--- config.mk ---
export PLATFORM = ihp-sg13g2
export DESIGN_NAME = io_terminal_adapter
export DESIGN_NICKNAME = d
export VERILOG_FILES = /design/src/rtl/basic_comp_io_pkg.sv /design/src/rtl/io_fifo.sv /design/src/rtl/io_terminal_adapter.sv
export SDC_FILE = /design/constraint.sdc
export NUM_CORES = 1
export LEC_CHECK = 0
export BUFFER_PORTS_ARGS = -buffer_cell sg13g2_buf_2
export CAP_MARGIN = 5
export CORE_MARGIN = 20
export CORE_UTILIZATION = 45
export CTS_BUF_LIST = sg13g2_buf_8
export CTS_CLUSTER_SIZE = 8
export DETAILED_ROUTE_END_ITERATION = 10
export PLACE_DENSITY = 0.75
export REMOVE_ABC_BUFFERS = 1
export SLEW_MARGIN = 20
export SYNTH_ARGS = -nofsm -noshare
export SYNTH_HDL_FRONTEND = slang
export SYNTH_SLANG_ARGS = --single-unit
--- constraint.sdc ---
create_clock -name clk -period 1.14 [get_ports clk]
set_clock_uncertainty 0.15 [all_clocks]
set_input_delay 0.171 -clock clk [delete_from_list [all_inputs] [get_ports clk]]
set_output_delay 0.171 -clock clk [all_outputs]
set_load 0.005 [all_outputs]
--- src/rtl/basic_comp_io_pkg.sv ---
// Shared types for the basic-computer terminal adapter: byte width and the
// state encodings of the keyboard (input) and printer (output) handshakes.
package basic_comp_io_pkg;

  localparam int BYTE_W = 8;

  typedef enum logic [1:0] {
    IN_IDLE = 2'd0,
    IN_SET  = 2'd1,
    IN_WAIT = 2'd2,
    IN_BUSY = 2'd3
  } in_state_t;

  typedef enum logic [1:0] {
    O_SET  = 2'd0,
    O_WAIT = 2'd1,
    O_IDLE = 2'd2,
    O_SEND = 2'd3
  } out_state_t;

endpackage

--- src/rtl/io_fifo.sv ---
// Small synchronous FIFO with registered storage; the head entry is visible
// combinationally and becomes valid the cycle after it is pushed.
module io_fifo #(
  parameter int WIDTH = 8,
  parameter int DEPTH = 4
) (
  input  logic             clk,
  input  logic             rst_n,
  input  logic             push,
  input  logic [WIDTH-1:0] wdata,
  input  logic             pop,
  output logic             full,
  output logic             empty,
  output logic [WIDTH-1:0] head
);

  localparam int AW = $clog2(DEPTH);
  localparam logic [AW:0] DEPTH_CNT = DEPTH[AW:0];

  logic [WIDTH-1:0] mem [DEPTH];
  logic [AW-1:0]    wr_ptr;
  logic [AW-1:0]    rd_ptr;
  logic [AW:0]      count;
  logic             push_ok;
  logic             pop_ok;

  assign full    = (count == DEPTH_CNT);
  assign empty   = (count == '0);
  assign head    = mem[rd_ptr];
  assign push_ok = push && !full;
  assign pop_ok  = pop && !empty;

  always_ff @(posedge clk) begin
    if (push_ok) mem[wr_ptr] <= wdata;
  end

  // DEPTH is a power of two, so the pointers wrap by natural overflow.
  always_ff @(posedge clk or negedge rst_n) begin
    if (!rst_n) begin
      wr_ptr <= '0;
      rd_ptr <= '0;
      count  <= '0;
    end else begin
      if (push_ok) wr_ptr <= wr_ptr + 1'b1;
      if (pop_ok)  rd_ptr <= rd_ptr + 1'b1;
      case ({push_ok, pop_ok})
        2'b10:   count <= count + 1'b1;
        2'b01:   count <= count - 1'b1;
        default: count <= count;
      endcase
    end
  end

endmodule

--- src/rtl/io_terminal_adapter.sv ---
// Bridges a byte stream to the basic computer's INPR/FGI keyboard flags and
// OUTR/FGO printer flags; the two directions run fully independently.
module io_terminal_adapter
  import basic_comp_io_pkg::*;
#(
  parameter int RX_DEPTH = 4
) (
  input  logic              clk,
  input  logic              rst_n,
  // valid/ready: a byte moves on an edge where valid and ready are both 1;
  // the sender holds valid and data stable until that edge.
  input  logic [BYTE_W-1:0] in_data,
  input  logic              in_valid,
  output logic              in_ready,
  output logic [BYTE_W-1:0] out_data,
  output logic              out_valid,
  input  logic              out_ready,
  output logic [BYTE_W-1:0] INPR_in,
  output logic              set_FGI,
  input  logic              FGI_out,
  input  logic [BYTE_W-1:0] OUTR_out,
  input  logic              FGO_out,
  output logic              set_FGO,
  output logic [1:0]        in_state_dbg,
  output logic [1:0]        out_state_dbg
);

  in_state_t         in_state;
  out_state_t        out_state;
  logic              fifo_full;
  logic              fifo_empty;
  logic [BYTE_W-1:0] fifo_head;
  logic              push;
  logic              pop;

  // Gating with rst_n keeps in_ready low throughout reset, high right after.
  assign in_ready      = rst_n && !fifo_full;
  assign push          = in_valid && in_ready;
  assign pop           = (in_state == IN_IDLE) && !fifo_empty && !FGI_out;
  assign in_state_dbg  = in_state;
  assign out_state_dbg = out_state;

  io_fifo #(
    .WIDTH (BYTE_W),
    .DEPTH (RX_DEPTH)
  ) u_rx_fifo (
    .clk   (clk),
    .rst_n (rst_n),
    .push  (push),
    .wdata (in_data),
    .pop   (pop),
    .full  (fifo_full),
    .empty (fifo_empty),
    .head  (fifo_head)
  );

  // Keyboard side: one byte per INP, gated by FGI completing a 1 -> 0 cycle.
  always_ff @(posedge clk or negedge rst_n) begin
    if (!rst_n) begin
      in_state <= IN_IDLE;
      INPR_in  <= '0;
      set_FGI  <= 1'b0;
    end else begin
      set_FGI <= 1'b0;
      case (in_state)
        IN_IDLE: begin
          if (pop) begin
            INPR_in  <= fifo_head;
            set_FGI  <= 1'b1;
            in_state <= IN_SET;
          end
        end
        IN_SET:  in_state <= IN_WAIT;
        IN_WAIT: if (FGI_out)  in_state <= IN_BUSY;
        IN_BUSY: if (!FGI_out) in_state <= IN_IDLE;
        default: in_state <= IN_IDLE;
      endcase
    end
  end

  // Printer side: raise FGO, wait for the OUT that clears it, then forward OUTR.
  always_ff @(posedge clk or negedge rst_n) begin
    if (!rst_n) begin
      out_state <= O_SET;
      out_data  <= '0;
      out_valid <= 1'b0;
      set_FGO   <= 1'b0;
    end else begin
      set_FGO <= 1'b0;
      case (out_state)
        O_SET: begin
          set_FGO   <= 1'b1;
          out_state <= O_WAIT;
        end
        O_WAIT: if (FGO_out) out_state <= O_IDLE;
        O_IDLE: begin
          if (!FGO_out) begin
            out_data  <= OUTR_out;
            out_valid <= 1'b1;
            out_state <= O_SEND;
          end
        end
        O_SEND: begin
          if (out_ready) begin
            out_valid <= 1'b0;
            out_state <= O_SET;
          end
        end
        default: out_state <= O_SET;
      endcase
    end
  end

endmodule

--- ihp-sg13g2_excerpts/config.mk ---
# Some lines of ihp-sg13g2/config.mk
# The design's config.mk overrides what is set with ?=.
export DONT_USE_CELLS += \
sg13g2_lgcp_1 \
sg13g2_sighold \
sg13g2_slgcp_1 \
sg13g2_dfrbp_2
export CORE_MARGIN ?= 17.5
export PLACE_DENSITY ?= 0.65
export MIN_ROUTING_LAYER    ?= Metal2
export MAX_ROUTING_LAYER    ?= Metal5
--- ihp-sg13g2_excerpts/tech.lef ---
# Some lines of ihp-sg13g2/lef/sg13g2_tech.lef
LAYER Metal1
  TYPE ROUTING ;
  DIRECTION HORIZONTAL ;
  PITCH 0.42 ;
  WIDTH 0.16 ;
END Metal1
LAYER Metal2
  TYPE ROUTING ;
  DIRECTION VERTICAL ;
  PITCH 0.48 ;
  WIDTH 0.20 ;
END Metal2
LAYER Metal3
  TYPE ROUTING ;
  DIRECTION HORIZONTAL ;
  PITCH 0.42 ;
  WIDTH 0.20 ;
END Metal3
LAYER Metal4
  TYPE ROUTING ;
  DIRECTION VERTICAL ;
  PITCH 0.48 ;
  WIDTH 0.20 ;
END Metal4
LAYER Metal5
  TYPE ROUTING ;
  DIRECTION HORIZONTAL ;
  PITCH 0.42 ;
  WIDTH 0.20 ;
END Metal5
# Some lines of ihp-sg13g2/lef/sg13g2_stdcell.lef
SITE CoreSite
  CLASS CORE ;
  SIZE 0.48 BY 3.78 ;
END CoreSite
--- ihp-sg13g2_excerpts/setRC.tcl ---
# Some lines of ihp-sg13g2/setRC.tcl
# Resistance in kohm and capacitance in pF, per um of wire. Final timing uses extracted values instead.
set_layer_rc -layer Metal2 -resistance 2.53519E-03 -capacitance 1.69121E-04
set_layer_rc -layer Metal3 -resistance 1.54329E-03 -capacitance 1.82832E-04
set_layer_rc -layer Metal4 -resistance 6.31424E-04 -capacitance 1.66454E-04
set_layer_rc -layer Metal5 -resistance 6.84051E-04 -capacitance 8.57431E-05
set_wire_rc -signal -resistance 2.07259E-03 -capacitance 1.73072E-04
set_wire_rc -clock -resistance 2.48603E-03 -capacitance 1.44812E-04
--- ihp-sg13g2_excerpts/cells.lib ---
/* An excerpt, not the whole library; the values are those that the flow read. It holds, for a
   selection of cell families, the type with the most instances after synthesis (run 1). Some cells
   of the worst setup path after layout (run 1) are included. Some of that path's arcs have their
   delay table, in full. Of an arc's conditions, only those that set its delay on the path are kept.
   Other cells, attributes and tables are omitted. */
/* ihp-sg13g2/lib/sg13g2_stdcell_typ_1p20V_25C.lib */
library (sg13g2_stdcell_typ_1p20V_25C) {
  delay_model : table_lookup;
  capacitive_load_unit (1,pf);
  leakage_power_unit : "1pW";
  time_unit : "1ns";
  voltage_unit : "1V";
  nom_temperature : 25;
  nom_voltage : 1.2;
  operating_conditions (sg13g2_stdcell_typ_1p20V_25C) {
    process : 1;
    temperature : 25;
    voltage : 1.2;
  }
  lu_table_template (TIMING_DELAY_7x7ds1) {
    variable_1 : input_net_transition;
    variable_2 : total_output_net_capacitance;
  }
  cell (sg13g2_a21oi_1) {
    area : 9.072;
    cell_leakage_power : 114.477;
    pin (Y) {
      direction : "output";
      function : "!((A1*A2)+B1)";
    }
    pin (A1) {
      direction : "input";
      capacitance : 0.00301392;
      rise_capacitance : 0.00298592;
      fall_capacitance : 0.00304192;
    }
    pin (A2) {
      direction : "input";
      capacitance : 0.00304949;
      rise_capacitance : 0.00309582;
      fall_capacitance : 0.00300316;
    }
    pin (B1) {
      direction : "input";
      capacitance : 0.00287829;
      rise_capacitance : 0.0029488;
      fall_capacitance : 0.00280779;
    }
  }
  cell (sg13g2_buf_1) {
    area : 7.2576;
    pin (X) {
      direction : "output";
      function : "A";
      timing () {
        related_pin : "A";
        timing_sense : positive_unate;
        timing_type : combinational;
        cell_fall (TIMING_DELAY_7x7ds1) {
          index_1 ("0.0186, 0.0966, 0.174, 0.3294, 0.6408, 1.263, 2.5074");
          index_2 ("0.001, 0.0234, 0.039, 0.0648, 0.108, 0.18, 0.3");
          values ( \
            "0.0526983, 0.107891, 0.142774, 0.200168, 0.296146, 0.455843, 0.722237", \
            "0.0854813, 0.142136, 0.177085, 0.234525, 0.330515, 0.491617, 0.756459", \
            "0.105421, 0.163464, 0.198522, 0.256115, 0.352066, 0.511884, 0.778005", \
            "0.132725, 0.194589, 0.229552, 0.287209, 0.383192, 0.54323, 0.809102", \
            "0.16867, 0.237272, 0.27227, 0.32979, 0.425438, 0.585066, 0.851331", \
            "0.212305, 0.292907, 0.329177, 0.387075, 0.482603, 0.641712, 0.908017", \
            "0.262584, 0.362418, 0.402889, 0.463657, 0.559591, 0.719389, 0.985341" \
          );
        }
      }
    }
    pin (A) {
      direction : "input";
      capacitance : 0.00226339;
      rise_capacitance : 0.00229273;
      fall_capacitance : 0.00223405;
    }
  }
  cell (sg13g2_dfrbpq_1) {
    area : 48.9888;
    cell_leakage_power : 510.516;
    pin (Q) {
      direction : "output";
      function : "IQ";
    }
    pin (CLK) {
      direction : "input";
      capacitance : 0.00276968;
      rise_capacitance : 0.00296935;
      fall_capacitance : 0.00253673;
    }
    pin (D) {
      direction : "input";
      capacitance : 0.00141962;
      rise_capacitance : 0.00140953;
      fall_capacitance : 0.00142972;
    }
    pin (RESET_B) {
      direction : "input";
      capacitance : 0.00508666;
      rise_capacitance : 0.00509659;
      fall_capacitance : 0.00507838;
    }
    ff (IQ,IQN) {
      clear : "RESET_B'";
      clocked_on : "CLK";
      next_state : "D";
    }
  }
  cell (sg13g2_mux2_1) {
    area : 18.144;
    cell_leakage_power : 246.339;
    pin (X) {
      direction : "output";
      function : "(!S*A0)+(S*A1)";
      timing () {
        related_pin : "S";
        timing_sense : negative_unate;
        timing_type : combinational;
        when : "(A0 * !A1)";
        cell_fall (TIMING_DELAY_7x7ds1) {
          index_1 ("0.0186, 0.0966, 0.174, 0.3294, 0.6408, 1.263, 2.5074");
          index_2 ("0.001, 0.0234, 0.039, 0.0648, 0.108, 0.18, 0.3");
          values ( \
            "0.138607, 0.204684, 0.240811, 0.299048, 0.395457, 0.555442, 0.821987", \
            "0.171992, 0.237997, 0.274246, 0.332492, 0.428918, 0.58914, 0.855724", \
            "0.193266, 0.259153, 0.295551, 0.353757, 0.450214, 0.610351, 0.876965", \
            "0.223782, 0.289763, 0.326061, 0.384371, 0.480781, 0.640974, 0.90745", \
            "0.268417, 0.334422, 0.370815, 0.429111, 0.525507, 0.685743, 0.952196", \
            "0.330238, 0.396961, 0.433315, 0.491585, 0.588106, 0.748273, 1.01484", \
            "0.412935, 0.481315, 0.517845, 0.576458, 0.672935, 0.833431, 1.0999" \
          );
        }
      }
    }
    pin (A0) {
      direction : "input";
      capacitance : 0.00278055;
      rise_capacitance : 0.00282301;
      fall_capacitance : 0.00273808;
    }
    pin (A1) {
      direction : "input";
      capacitance : 0.00288461;
      rise_capacitance : 0.0029269;
      fall_capacitance : 0.00284232;
    }
    pin (S) {
      direction : "input";
      capacitance : 0.00505031;
      rise_capacitance : 0.00509659;
      fall_capacitance : 0.00500403;
    }
  }
  cell (sg13g2_nor2_1) {
    area : 7.2576;
    cell_leakage_power : 82.9235;
    pin (Y) {
      direction : "output";
      function : "!(A+B)";
    }
    pin (A) {
      direction : "input";
      capacitance : 0.00304068;
      rise_capacitance : 0.00301218;
      fall_capacitance : 0.00306918;
    }
    pin (B) {
      direction : "input";
      capacitance : 0.00291906;
      rise_capacitance : 0.00299277;
      fall_capacitance : 0.00284534;
    }
  }
  cell (sg13g2_o21ai_1) {
    area : 9.072;
    cell_leakage_power : 126.64;
    pin (Y) {
      direction : "output";
      function : "!((A1+A2)*B1)";
    }
    pin (A1) {
      direction : "input";
      capacitance : 0.00337155;
      rise_capacitance : 0.00346418;
      fall_capacitance : 0.00327892;
    }
    pin (A2) {
      direction : "input";
      capacitance : 0.0033406;
      rise_capacitance : 0.00352754;
      fall_capacitance : 0.00315366;
    }
    pin (B1) {
      direction : "input";
      capacitance : 0.00320963;
      rise_capacitance : 0.00329962;
      fall_capacitance : 0.00311964;
    }
  }
}
=== Cells and area after synthesis (run 1), for the excerpt's cell types ===
{| class="wikitable"
|+ Cells by type
! cell !! number !! total area (µm²)
|-
| dfrbpq_1 || 62 || 3,037.3
|-
| mux2_1 || 51 || 925.3
|-
| a21oi_1 || 7 || 63.5
|-
| o21ai_1 || 6 || 54.4
|-
| nor2_1 || 6 || 43.5
|-
| buf_1 || 1 || 7.3
|-
| types not in the excerpt (23) || 50 || 780.2
|-
| all cells || 183 || 4,911.5
|}

=== Slew, load and delay along the final worst setup path (run 1) ===
Loads are pin plus wire capacitance. Wire resistance can move a delay away from a plain table lookup.

* Kind: register to register
* Launch clock arrival: 0.2184 ns

{| class="wikitable"
|+ Arcs
! cell !! timing arc !! edge in and out !! input wire delay (ns) !! input slew (ns) !! fanout !! output load (pF) !! arc delay (ns)
|-
| dfrbpq_1 || CLK to Q || rise to fall || 0.0000 || 0.0274 || 2 || 0.0104 || 0.1813
|-
| nor2_2 || A to Y || fall to rise || 0.0001 || 0.0403 || 3 || 0.0199 || 0.1039
|-
| a21oi_2 || A2 to Y || rise to fall || 0.0002 || 0.0985 || 4 || 0.0167 || 0.1056
|-
| buf_1 || A to X || fall to fall || 0.0002 || 0.0772 || 3 || 0.0178 || 0.1194
|-
| nand2_2 || A to Y || fall to rise || 0.0002 || 0.0640 || 1 || 0.0094 || 0.0458
|-
| buf_8 || A to X || rise to rise || 0.0000 || 0.0367 || 8 || 0.0629 || 0.0886
|-
| mux2_1 || S to X || rise to fall || 0.0008 || 0.0435 || 1 || 0.0030 || 0.1553
|}

* Data arrival time: 1.0200 ns
* Data required time: 1.0905 ns
* Slack: 0.0705 ns

==> out/qor.yml, run 1 <==
pwr:
  power_leakage_nw: 298.8
  p_seq_share_pct: 57.1
  combPwrFrac_pct: 23.1
  power.switching_mw: 1.655
  ir_drop_uv: 19370
  p_int_mw: 6.756
  clockPowerShare_pct: 19.9
  switching_share_pct: 19.68
  fin_total_pwr_mw: 8.411
  cellPowerDensity_nw_per_um2: 1350
synth:
  ys_types: 29
  ys_seq_elements: 62
  syn_avg_cell_area_um2: 26.84
  ys.warnings.count: 1
  ys_seq_area_share_pct: 61.84
  synth_area_leaders: "dfrbpq_1 62%, mux2_1 19%, mux4_1 6.2%"
  yosysTopAreaCell: "dfrbpq_1"
  synth_most_common_cell: "dfrbpq_1"
  synth_cells: 183
  synth_ff_type: "dfrbpq_1"
  yosys-top-cells-count: "62 x dfrbpq_1, 51 x mux2_1, 8 x mux4_1, 7 x a21oi_1"
  synth_top_area_share_pct: 61.84
  netlist_area_um2: 4912
placement:
  dp_worst_setup_slack_ns: 0.001375
  dpl.hpwl_mm: 5.874
  placed_area_um2: 5668
  gp_congestion: 0.5466
  io_buffers: 45
worst_setup_path:
  start_kind: "register"
  endpoint: "u_rx_fifo.mem[0][2]"
  reg2regPathDepth: 6
  startpoint: "u_rx_fifo.count[0]"
  rr_endpoint: "u_rx_fifo.mem[0][2]"
  end_kind: "register"
  reg2reg_slack_ns: 0.07
  worstReg2RegStart: "u_rx_fifo.count[0]"
  cp_max_fo: 8
  crit_type: "reg -> reg"
  worstPathRequired_ns: 1.09
  arrival_ns: 1.02
finish:
  fin_util_pct: 60.86
  final.fill_count: 487
  multi_input_area_um2: 1742
  area_delta_synth_final_pct: 26.86
  regArea_um2: 3041
  final_nets: 325
  drive_above_1_share_pct: 27.06
  final_area_um2: 6231
  n_antenna_cell: 0
global_route:
  globalRouteOverflowTotal: 0
  grt_pass1_wl_mm: 12.43
  grt_max_degree: 17
  grt_pass1_vias: 1896
  grt.total_usage_pct: 5.405
  antenna_found_initial: 0
timing:
  rsz0062_at_grt: "no"
  layout_setup_ws_ns: 0.07049
  finalHoldViolCount: 0
  tightestPinTransition_ns: 0.2566
  fin_crit_sh_pct: 93.82
  max_freq_mhz: 935.0
  fanout_violations: 1
  relSlewSlack_pct: 89.77
  setup_viol: 0
  period_needed_ns: 1.070
  fin_tns_setup_ns: 0
  drv_slew: 0
flow_run:
  drv_cap: 0
hold_path:
  min_path_type: "in -> reg"
clock_tree:
  path_clk_slew_ns: 0.03
  clk_path_buf_depth: 2
  cts_buffers: 17
  root_buffer: "buf_8"
  htree_levels: 4
  cts.sinks: 62
  cts_tree: "built"
  clk_latency_ns: 0.22
die:
  die_w_um: 144.5
  rows: 26
  start_util_pct: 47.98
  die_area_um2: 20870
  tap_cells: 0
  io_pins: 46
  core_um2: 10240
  chipHeight_um: 144.5
status:
  failed_checks: "max-fanout violations"
  run_status: "finished, violations left"
route:
  avgRoutedWirePerCell_um: 26.19
  vias: 1678
  postRouteAntennaNets: 0
  avgViaCountPerCell: 5.538
  postRouteWirelength_mm: 7.935
  first_pass_iters: 4
  drt_iter0_markers: 63
  drc: 0
## registers in the layout (all words and copies together), names as in the netlist
register / cells
u_rx_fifo.mem: 32
u_rx_fifo.wr_ptr: 2
set_FGO: 1
u_rx_fifo.rd_ptr: 2
out_valid: 1
INPR_in: 8
u_rx_fifo.count: 3
set_FGI: 1
in_state_dbg: 2
out_data: 8
out_state_dbg: 2
## power by group through the flow
stage	registers, mW	logic [mW]	clock network [mW]
floorplan	4.80	1.21	0
global placement	4.82	1.89	0
detailed placement	4.83	1.93	0
CTS	4.81	1.96	1.71
global route	4.90	2.09	1.79
finish	4.80	1.94	1.67
## cells by family (layout without fill, tap and decap cells)
kind of cell	count (synthesis)	count (layout)	synth area share [%]
XOR/XNOR	4	4	1.182
AND/OR/NAND/NOR	26	26	5.209
multiplexers	59	59	25.05
other	1	32	0.1478
AO/OA/AOI/OAI	19	19	4.026
buffers and inverters	12	101	2.549
flip-flops	62	62	61.84
## metal layers
layer   GRT usage, %  wire length [um]
Metal5             0                 0
Metal2         12.82              4145
Metal4             0                57
Metal3         9.202              3731
## worst max-delay path: stages, from the launching register on
cell and delay (ns):
dfrbpq_1 0.18, nor2_2 0.10, a21oi_2 0.11, buf_1 0.12
nand2_2 0.05, buf_8 0.09, mux2_1 0.16
## worst min path at each step
stage               cells past startpoint                   to              from  slack (ns)
global placement                        2            out_valid         out_valid        0.13
detailed placement                      1              set_FGO  out_state_dbg[1]        0.15
global route                            2  u_rx_fifo.mem[3][5]        in_data[5]       0.006
floorplan                               0           INPR_in[0]             rst_n        0.12
CTS                                     2  u_rx_fifo.mem[3][5]        in_data[5]       0.004
finish                                  2  u_rx_fifo.mem[0][0]        in_data[0]        0.02
## through the flow
step                hold WS (ns)  cells
floorplan                 0.1180    208
global placement          0.1329    275
detailed placement        0.1506    275
CTS                     0.003860    302
global route            0.006140    303
finish                   0.01775    303
## cell usage in the layout, fill, tap and decap left out, drive strengths merged, types with 6 or more instances in the layout
cell type    instances
mux2                51
tiehi               32
nand2                6
a21oi                9
dlygate4sd3          8
nor2                 7
dfrbpq              62
inv                  8
buf                 85
mux4                 8
o21ai                6
## repair_timing
item | CTS | global route
hold buffers | 8 | 0
gates resized for setup | 0 | 3
setup endpoints to repair | 0 | 1
setup buffers | 0 | 1
endpoints found under the hold margin | 8 | 0
## final cells by class
cell class	count	share of cell area, %
flip-flops and latches	62	48.81
multi-input cells	108	27.96
repair buffers	76	12.38
clock buffers	17	6.436
tie cells	32	3.727
inverters	6	0.5242
clock inverters	2	0.1747
Note: power is estimated with default switching activity, not from simulation.
==> run 2: changes to the inputs <==
--- a/config.mk
+++ b/config.mk
@@ -13,5 +13,5 @@
 export CTS_CLUSTER_SIZE = 8
 export DETAILED_ROUTE_END_ITERATION = 10
-export PLACE_DENSITY = 0.75
+export PLACE_DENSITY = 0.73
 export REMOVE_ABC_BUFFERS = 1
 export SLEW_MARGIN = 20
==> constraint.sdc (replaced) <==
create_clock -name clk -period 1.3 [get_ports clk]
set_clock_uncertainty 0.15 [all_clocks]
set_input_delay 0.13 -clock clk [delete_from_list [all_inputs] [get_ports clk]]
set_output_delay 0.13 -clock clk [all_outputs]
set_load 0.005 [all_outputs]
==> run 2 against run 1 <==
The flow still finishes with violations (max-fanout violations). Fmax is 9.5% lower. Clock power shrank 12%. Non-clock buffer count up 5. Sequential power down 12%. Global-route usage is 0.16 points higher. Critical path depth shrank 1. Critical path type unchanged.
==> out/qor.yml, run 2 (same netlist as run 1, synthesis figures left out) <==
die:
  tap_cells: 0
  chipHeight_um: 144.5
  io_pins: 46
  die_area_um2: 20870
  core_um2: 10240
  start_util_pct: 47.98
  rows: 26
  die_w_um: 144.5
route:
  postRouteWirelength_mm: 8.164
  postRouteAntennaNets: 0
  wl_metal3_mm: 3.727
  metal4_length_um: 30
  drt_iter0_markers: 80
  vias: 1697
  drt-metal2-wl_mm: 4.406
  avgViaCountPerCell: 5.510
  avgRoutedWirePerCell_um: 26.51
  first_pass_iters: 4
  highest_layer: "Metal4"
  drc: 0
timing:
  max_freq_mhz: 846.3
  fanout_violations: 1
  fin_tns_setup_ns: 0
  tightestPinTransition_ns: 0.2295
  setup_viol: 0
  fin_crit_sh_pct: 90.89
  drv_slew: 0
  finalHoldViolCount: 0
  rsz0062_at_grt: "no"
  period_needed_ns: 1.182
  relSlewSlack_pct: 90.85
placement:
  dpl.hpwl_mm: 5.713
  io_buffers: 45
  placed_area_um2: 5597
  gp_congestion: 0.5497
finish:
  final_area_um2: 6334
  top_register: "u_rx_fifo.mem"
  area_delta_synth_final_pct: 28.96
  fin_util_pct: 61.88
  final.fill_count: 501
  n_antenna_cell: 0
  drive_above_1_share_pct: 25.00
  final_nets: 330
  layout_commonest_cell: "dfrbpq_1"
  largest_register_ffs: 32
  top_regs: "u_rx_fifo.mem x32, INPR_in x8, out_data x8"
  mostFrequentLayoutCells: "62 x dfrbpq_1, 51 x mux2_1, 49 x buf_2"
clock_tree:
  clk_path_buf_depth: 2
  cts.sinks: 62
  htree_levels: 4
  path_clk_slew_ns: 0.03
  root_buffer: "buf_8"
  cts_buffers: 17
  cts_tree: "built"
  clk_latency_ns: 0.22
  cts-resized-gates: 0
hold_path:
  hold_end: "u_rx_fifo.wr_ptr[0]"
  min_path_type: "in -> reg"
  hp-start: "in_valid"
  hold_path_depth: 4
worst_setup_path:
  cp_top_family: "simple AND/OR/NAND/NOR gates"
  reg2regPathDepth: 5
  crit_chain: "nor2_2, a21oi_2, and3_1, buf_4, mux2_1"
  slowest_delay_ns: 0.23
  start_kind: "register"
  reg2reg_slack_ns: 0.12
  crit_type: "reg -> reg"
  arrival_ns: 1.13
  cp_max_fo: 8
  end_kind: "register"
  worstReg2RegStart: "u_rx_fifo.count[0]"
  crit_slowest_cell: "dfrbpq_1"
  rr_endpoint: "u_rx_fifo.mem[3][3]"
  crit_buf_inv: 1
  worstPathRequired_ns: 1.25
status:
  run_status: "finished, violations left"
  failed_checks: "max-fanout violations"
pwr:
  p_seq_share_pct: 57.1
  fin_total_pwr_mw: 7.387
  power.switching_mw: 1.476
  cellPowerDensity_nw_per_um2: 1166
  p_int_mw: 5.911
  combPwrFrac_pct: 23.1
  ir_drop_uv: 7777
  clockPowerShare_pct: 19.9
  switching_share_pct: 19.98
  power_leakage_nw: 292.2
global_route:
  grt_pass1_vias: 1811
  grt_max_degree: 17
  grt.total_usage_pct: 5.566
  antenna_found_initial: 0
  grt_pass1_wl_mm: 12.57
  globalRouteOverflowTotal: 0
flow_run:
  drv_cap: 0
## run 2: changes by cell type in the layout (fill, tap and decap cells not counted)
cell	previous run	this run
buf_8	19	17
buf_4	3	4
buf_2	51	49
buf_1	12	9
dfrbpq_2	2	0
dfrbpq_1	60	62
dlygate4sd3_1	8	19
## run 2: worst max path at each step
stage	startpoint	to	slack, ns	depth (start not counted)
2_1_floorplan	u_rx_fifo.count[0]	u_rx_fifo.mem[1][0]	0.09	4
3_3_place_gp	FGI_out	u_rx_fifo.rd_ptr[1]	0.11	6
4_1_cts	in_state_dbg[0]	INPR_in[2]	0.06	4
3_5_place_dp	in_state_dbg[0]	INPR_in[2]	0.09	4
6_report	u_rx_fifo.count[0]	u_rx_fifo.mem[3][3]	0.12	5
5_1_grt	u_rx_fifo.count[0]	u_rx_fifo.mem[3][6]	0.02	5
## run 2: worst min-delay path, cell delays in order
cell     delay (ns)
buf_2          0.07
nand2_2        0.04
a21oi_2        0.06
xor2_1         0.06
## run 2: layer usage
metal | up-vias | GRT usage [%]
Metal2 | 753 | 13.66
Metal1 | 938 | -
Metal3 | 6 | 9.136
Metal5 | - | 0
Metal4 | 0 | 0
## run 2: layout make-up
class / count / area (um^2) / area share [%]
flip-flops and latches: 62 / 3037 / 47.95
multi-input cells: 108 / 1742 / 27.50
repair buffers: 81 / 878.2 / 13.86
clock buffers: 17 / 401.0 / 6.331
tie cells: 32 / 232.2 / 3.667
inverters: 6 / 32.66 / 0.5156
clock inverters: 2 / 10.89 / 0.1719
## run 2: power groups by stage
stage / Combinational (mW) / Sequential [mW] / Clock, mW
global route: 1.84 / 4.30 / 1.57
global placement: 1.63 / 4.23 / 0
finish: 1.70 / 4.22 / 1.47
detailed placement: 1.67 / 4.24 / 0
floorplan: 1.06 / 4.21 / 0
CTS: 1.72 / 4.23 / 1.49
## run 2: metrics by stage
| step | instances | setup slack (ns) | hold WS [ns] |
|---|---|---|---|
| global placement | 268 | 0.1114 | 0.1327 |
| CTS | 306 | 0.05678 | 0.01589 |
| global route | 308 | 0.02110 | 0.03147 |
| detailed placement | 268 | 0.08534 | 0.1587 |
| finish | 308 | 0.1184 | 0.02206 |
| floorplan | 208 | 0.08583 | 0.07701 |
## run 2: timing repair
| action | in CTS | in global routing |
|---|---|---|
| hold buffers | 19 | 0 |
| setup endpoints to repair | 0 | 1 |
| hold endpoints to repair | 44 | 0 |
| setup buffers | 0 | 2 |
==> run 3: changes to the inputs <==
MAX_ROUTING_LAYER = Metal4   (was default)
==> run 3 against run 2 <==
The flow still finishes with violations (max-fanout violations). Global-route usage up 2.2 points. Highest routed layer unchanged. Sequential cell count unchanged. Critical path type unchanged. Final cell count unchanged. Critical path depth unchanged. Wire length up 0.45%. Die area unchanged. Sequential share of layout area unchanged. Cell area unchanged. Combinational power about the same. Largest power group unchanged.
==> out/qor.yml, run 3 (same netlist as run 1, synthesis figures left out) <==
status:
  run_status: "finished, violations left"
  failed_checks: "max-fanout violations"
finish:
  final_area_um2: 6334
  fin_util_pct: 61.88
  multi_input_area_um2: 1742
  final.fill_count: 501
  top_regs: "u_rx_fifo.mem x32, INPR_in x8, out_data x8"
  mostFrequentLayoutCells: "62 x dfrbpq_1, 51 x mux2_1, 49 x buf_2"
  fin_cells: 308
  largest_register_ffs: 32
  area_delta_synth_final_pct: 28.96
  drive_above_1_share_pct: 25.00
  n_antenna_cell: 0
  layout_commonest_cell: "dfrbpq_1"
  final_nets: 330
  top_register: "u_rx_fifo.mem"
  regArea_um2: 3037
die:
  core_um2: 10240
  io_pins: 46
  tap_cells: 0
  start_util_pct: 47.98
  die_w_um: 144.5
  rows: 26
  die_area_um2: 20870
  chipHeight_um: 144.5
pwr:
  power.switching_mw: 1.478
  switching_share_pct: 20.00
  p_int_mw: 5.911
  clockPowerShare_pct: 19.9
  cellPowerDensity_nw_per_um2: 1167
  ir_drop_uv: 7774
  combPwrFrac_pct: 23.1
  power_leakage_nw: 292.2
  p_seq_share_pct: 57.1
worst_setup_path:
  crit_slowest_cell: "dfrbpq_1"
  reg2regPathDepth: 5
  crit_buf_inv: 1
  slowest_delay_ns: 0.23
  start_kind: "register"
  end_kind: "register"
  worstPathRequired_ns: 1.25
  cp_top_family: "simple AND/OR/NAND/NOR gates"
  arrival_ns: 1.13
  worst-path-stages: 5
  cp_max_fo: 8
  crit_chain: "nor2_2, a21oi_2, and3_1, buf_4, mux2_1"
  crit_type: "reg -> reg"
global_route:
  grt_pass1_wl_mm: 12.57
  antenna_found_initial: 0
  grt_max_degree: 17
  globalRouteOverflowTotal: 0
  grt_pass1_vias: 1823
  grt.total_usage_pct: 7.741
timing:
  drv_slew: 0
  setup_viol: 0
  period_needed_ns: 1.179
  rsz0062_at_grt: "no"
  max_freq_mhz: 848.5
  finalHoldViolCount: 0
  relSlewSlack_pct: 90.79
  fin_crit_sh_pct: 90.66
  fin_tns_setup_ns: 0
  tightestPinTransition_ns: 0.2310
  holdWs_ns: 0.02247
  fanout_violations: 1
clock_tree:
  cts_buffers: 17
  clk_latency_ns: 0.22
  clk_path_buf_depth: 2
  root_buffer: "buf_8"
  cts.sinks: 62
  path_clk_slew_ns: 0.03
  htree_levels: 4
  cts_tree: "built"
placement:
  placed_area_um2: 5597
  dp_cells: 268
  dpl.hpwl_mm: 5.713
  gp_congestion: 0.6851
  io_buffers: 45
flow_run:
  drv_cap: 0
route:
  first_pass_iters: 4
  postRouteWirelength_mm: 8.201
  drt-metal2-wl_mm: 4.399
  avgRoutedWirePerCell_um: 26.63
  avgViaCountPerCell: 5.584
  wl_metal3_mm: 3.776
  drt_iter0_markers: 56
  vias: 1720
  metal4_length_um: 26
  drc: 0
  postRouteAntennaNets: 0
hold_path:
  hold_path_depth: 4
  min_path_type: "in -> reg"
==> run 3: cell counts in the layout (fill, tap and decap cells not counted) <==
No cell type changed its count.
==> run 3: worst register-to-register path, stage by stage (launching register included) <==
cell and delay [ns]:
dfrbpq_1 0.23, nor2_2 0.09, a21oi_2 0.14, and3_1 0.16, buf_4 0.13, mux2_1 0.17
==> run 3: final timing paths <==
| kind | start | end | slack, ns |
|---|---|---|---|
| worst min-delay path | in_valid | u_rx_fifo.wr_ptr[0] | 0.02 |
| max in group asynchronous | rst_n | out_data[4] | 0.35 |
| worst min register to register | out_state_dbg[1] | set_FGO | 0.16 |
| worst max register to register | u_rx_fifo.count[0] | u_rx_fifo.mem[3][3] | 0.12 |
| min in group asynchronous | rst_n | in_state_dbg[1] | 0.12 |
| worst max-delay path | u_rx_fifo.count[0] | u_rx_fifo.mem[3][3] | 0.12 |
==> run 3: power groups by stage <==
stage | logic, mW | registers (mW) | clock network (mW)
floorplan | 1.06 | 4.21 | 0
global placement | 1.63 | 4.23 | 0
detailed placement | 1.67 | 4.24 | 0
CTS | 1.72 | 4.23 | 1.49
global route | 1.84 | 4.30 | 1.57
finish | 1.70 | 4.22 | 1.47
==> run 3: layout make-up <==
type,count,share of cell area [%]
sequential,62,47.95
clock inverter,2,0.1719
timing repair buffer,81,13.86
clock buffer,17,6.331
inverter,6,0.5156
multi-input combinational,108,27.50
tie,32,3.667
==> run 3: routing by layer <==
metal	part of all wire, %	up-vias	GRT usage (%)
Metal4	0.32	0	0
Metal1	-	940	-
Metal5	0	-	-
Metal3	46	8	9.119
Metal2	54	772	13.66
==> run 3: timing repair <==
item / CTS / global route
hold buffers: 19 / 0
gates resized for setup: 0 / 0
setup endpoints to repair: 0 / 1
setup buffers: 0 / 2
endpoints found under the hold margin: 44 / 0
==> run 3: stage by stage <==
step                power [mW]  setup WS (ns)
floorplan                5.270        0.08583
global placement         5.859         0.1114
detailed placement       5.912        0.08534
CTS                      7.435        0.05678
global route             7.705        0.02631
finish                   7.389         0.1214
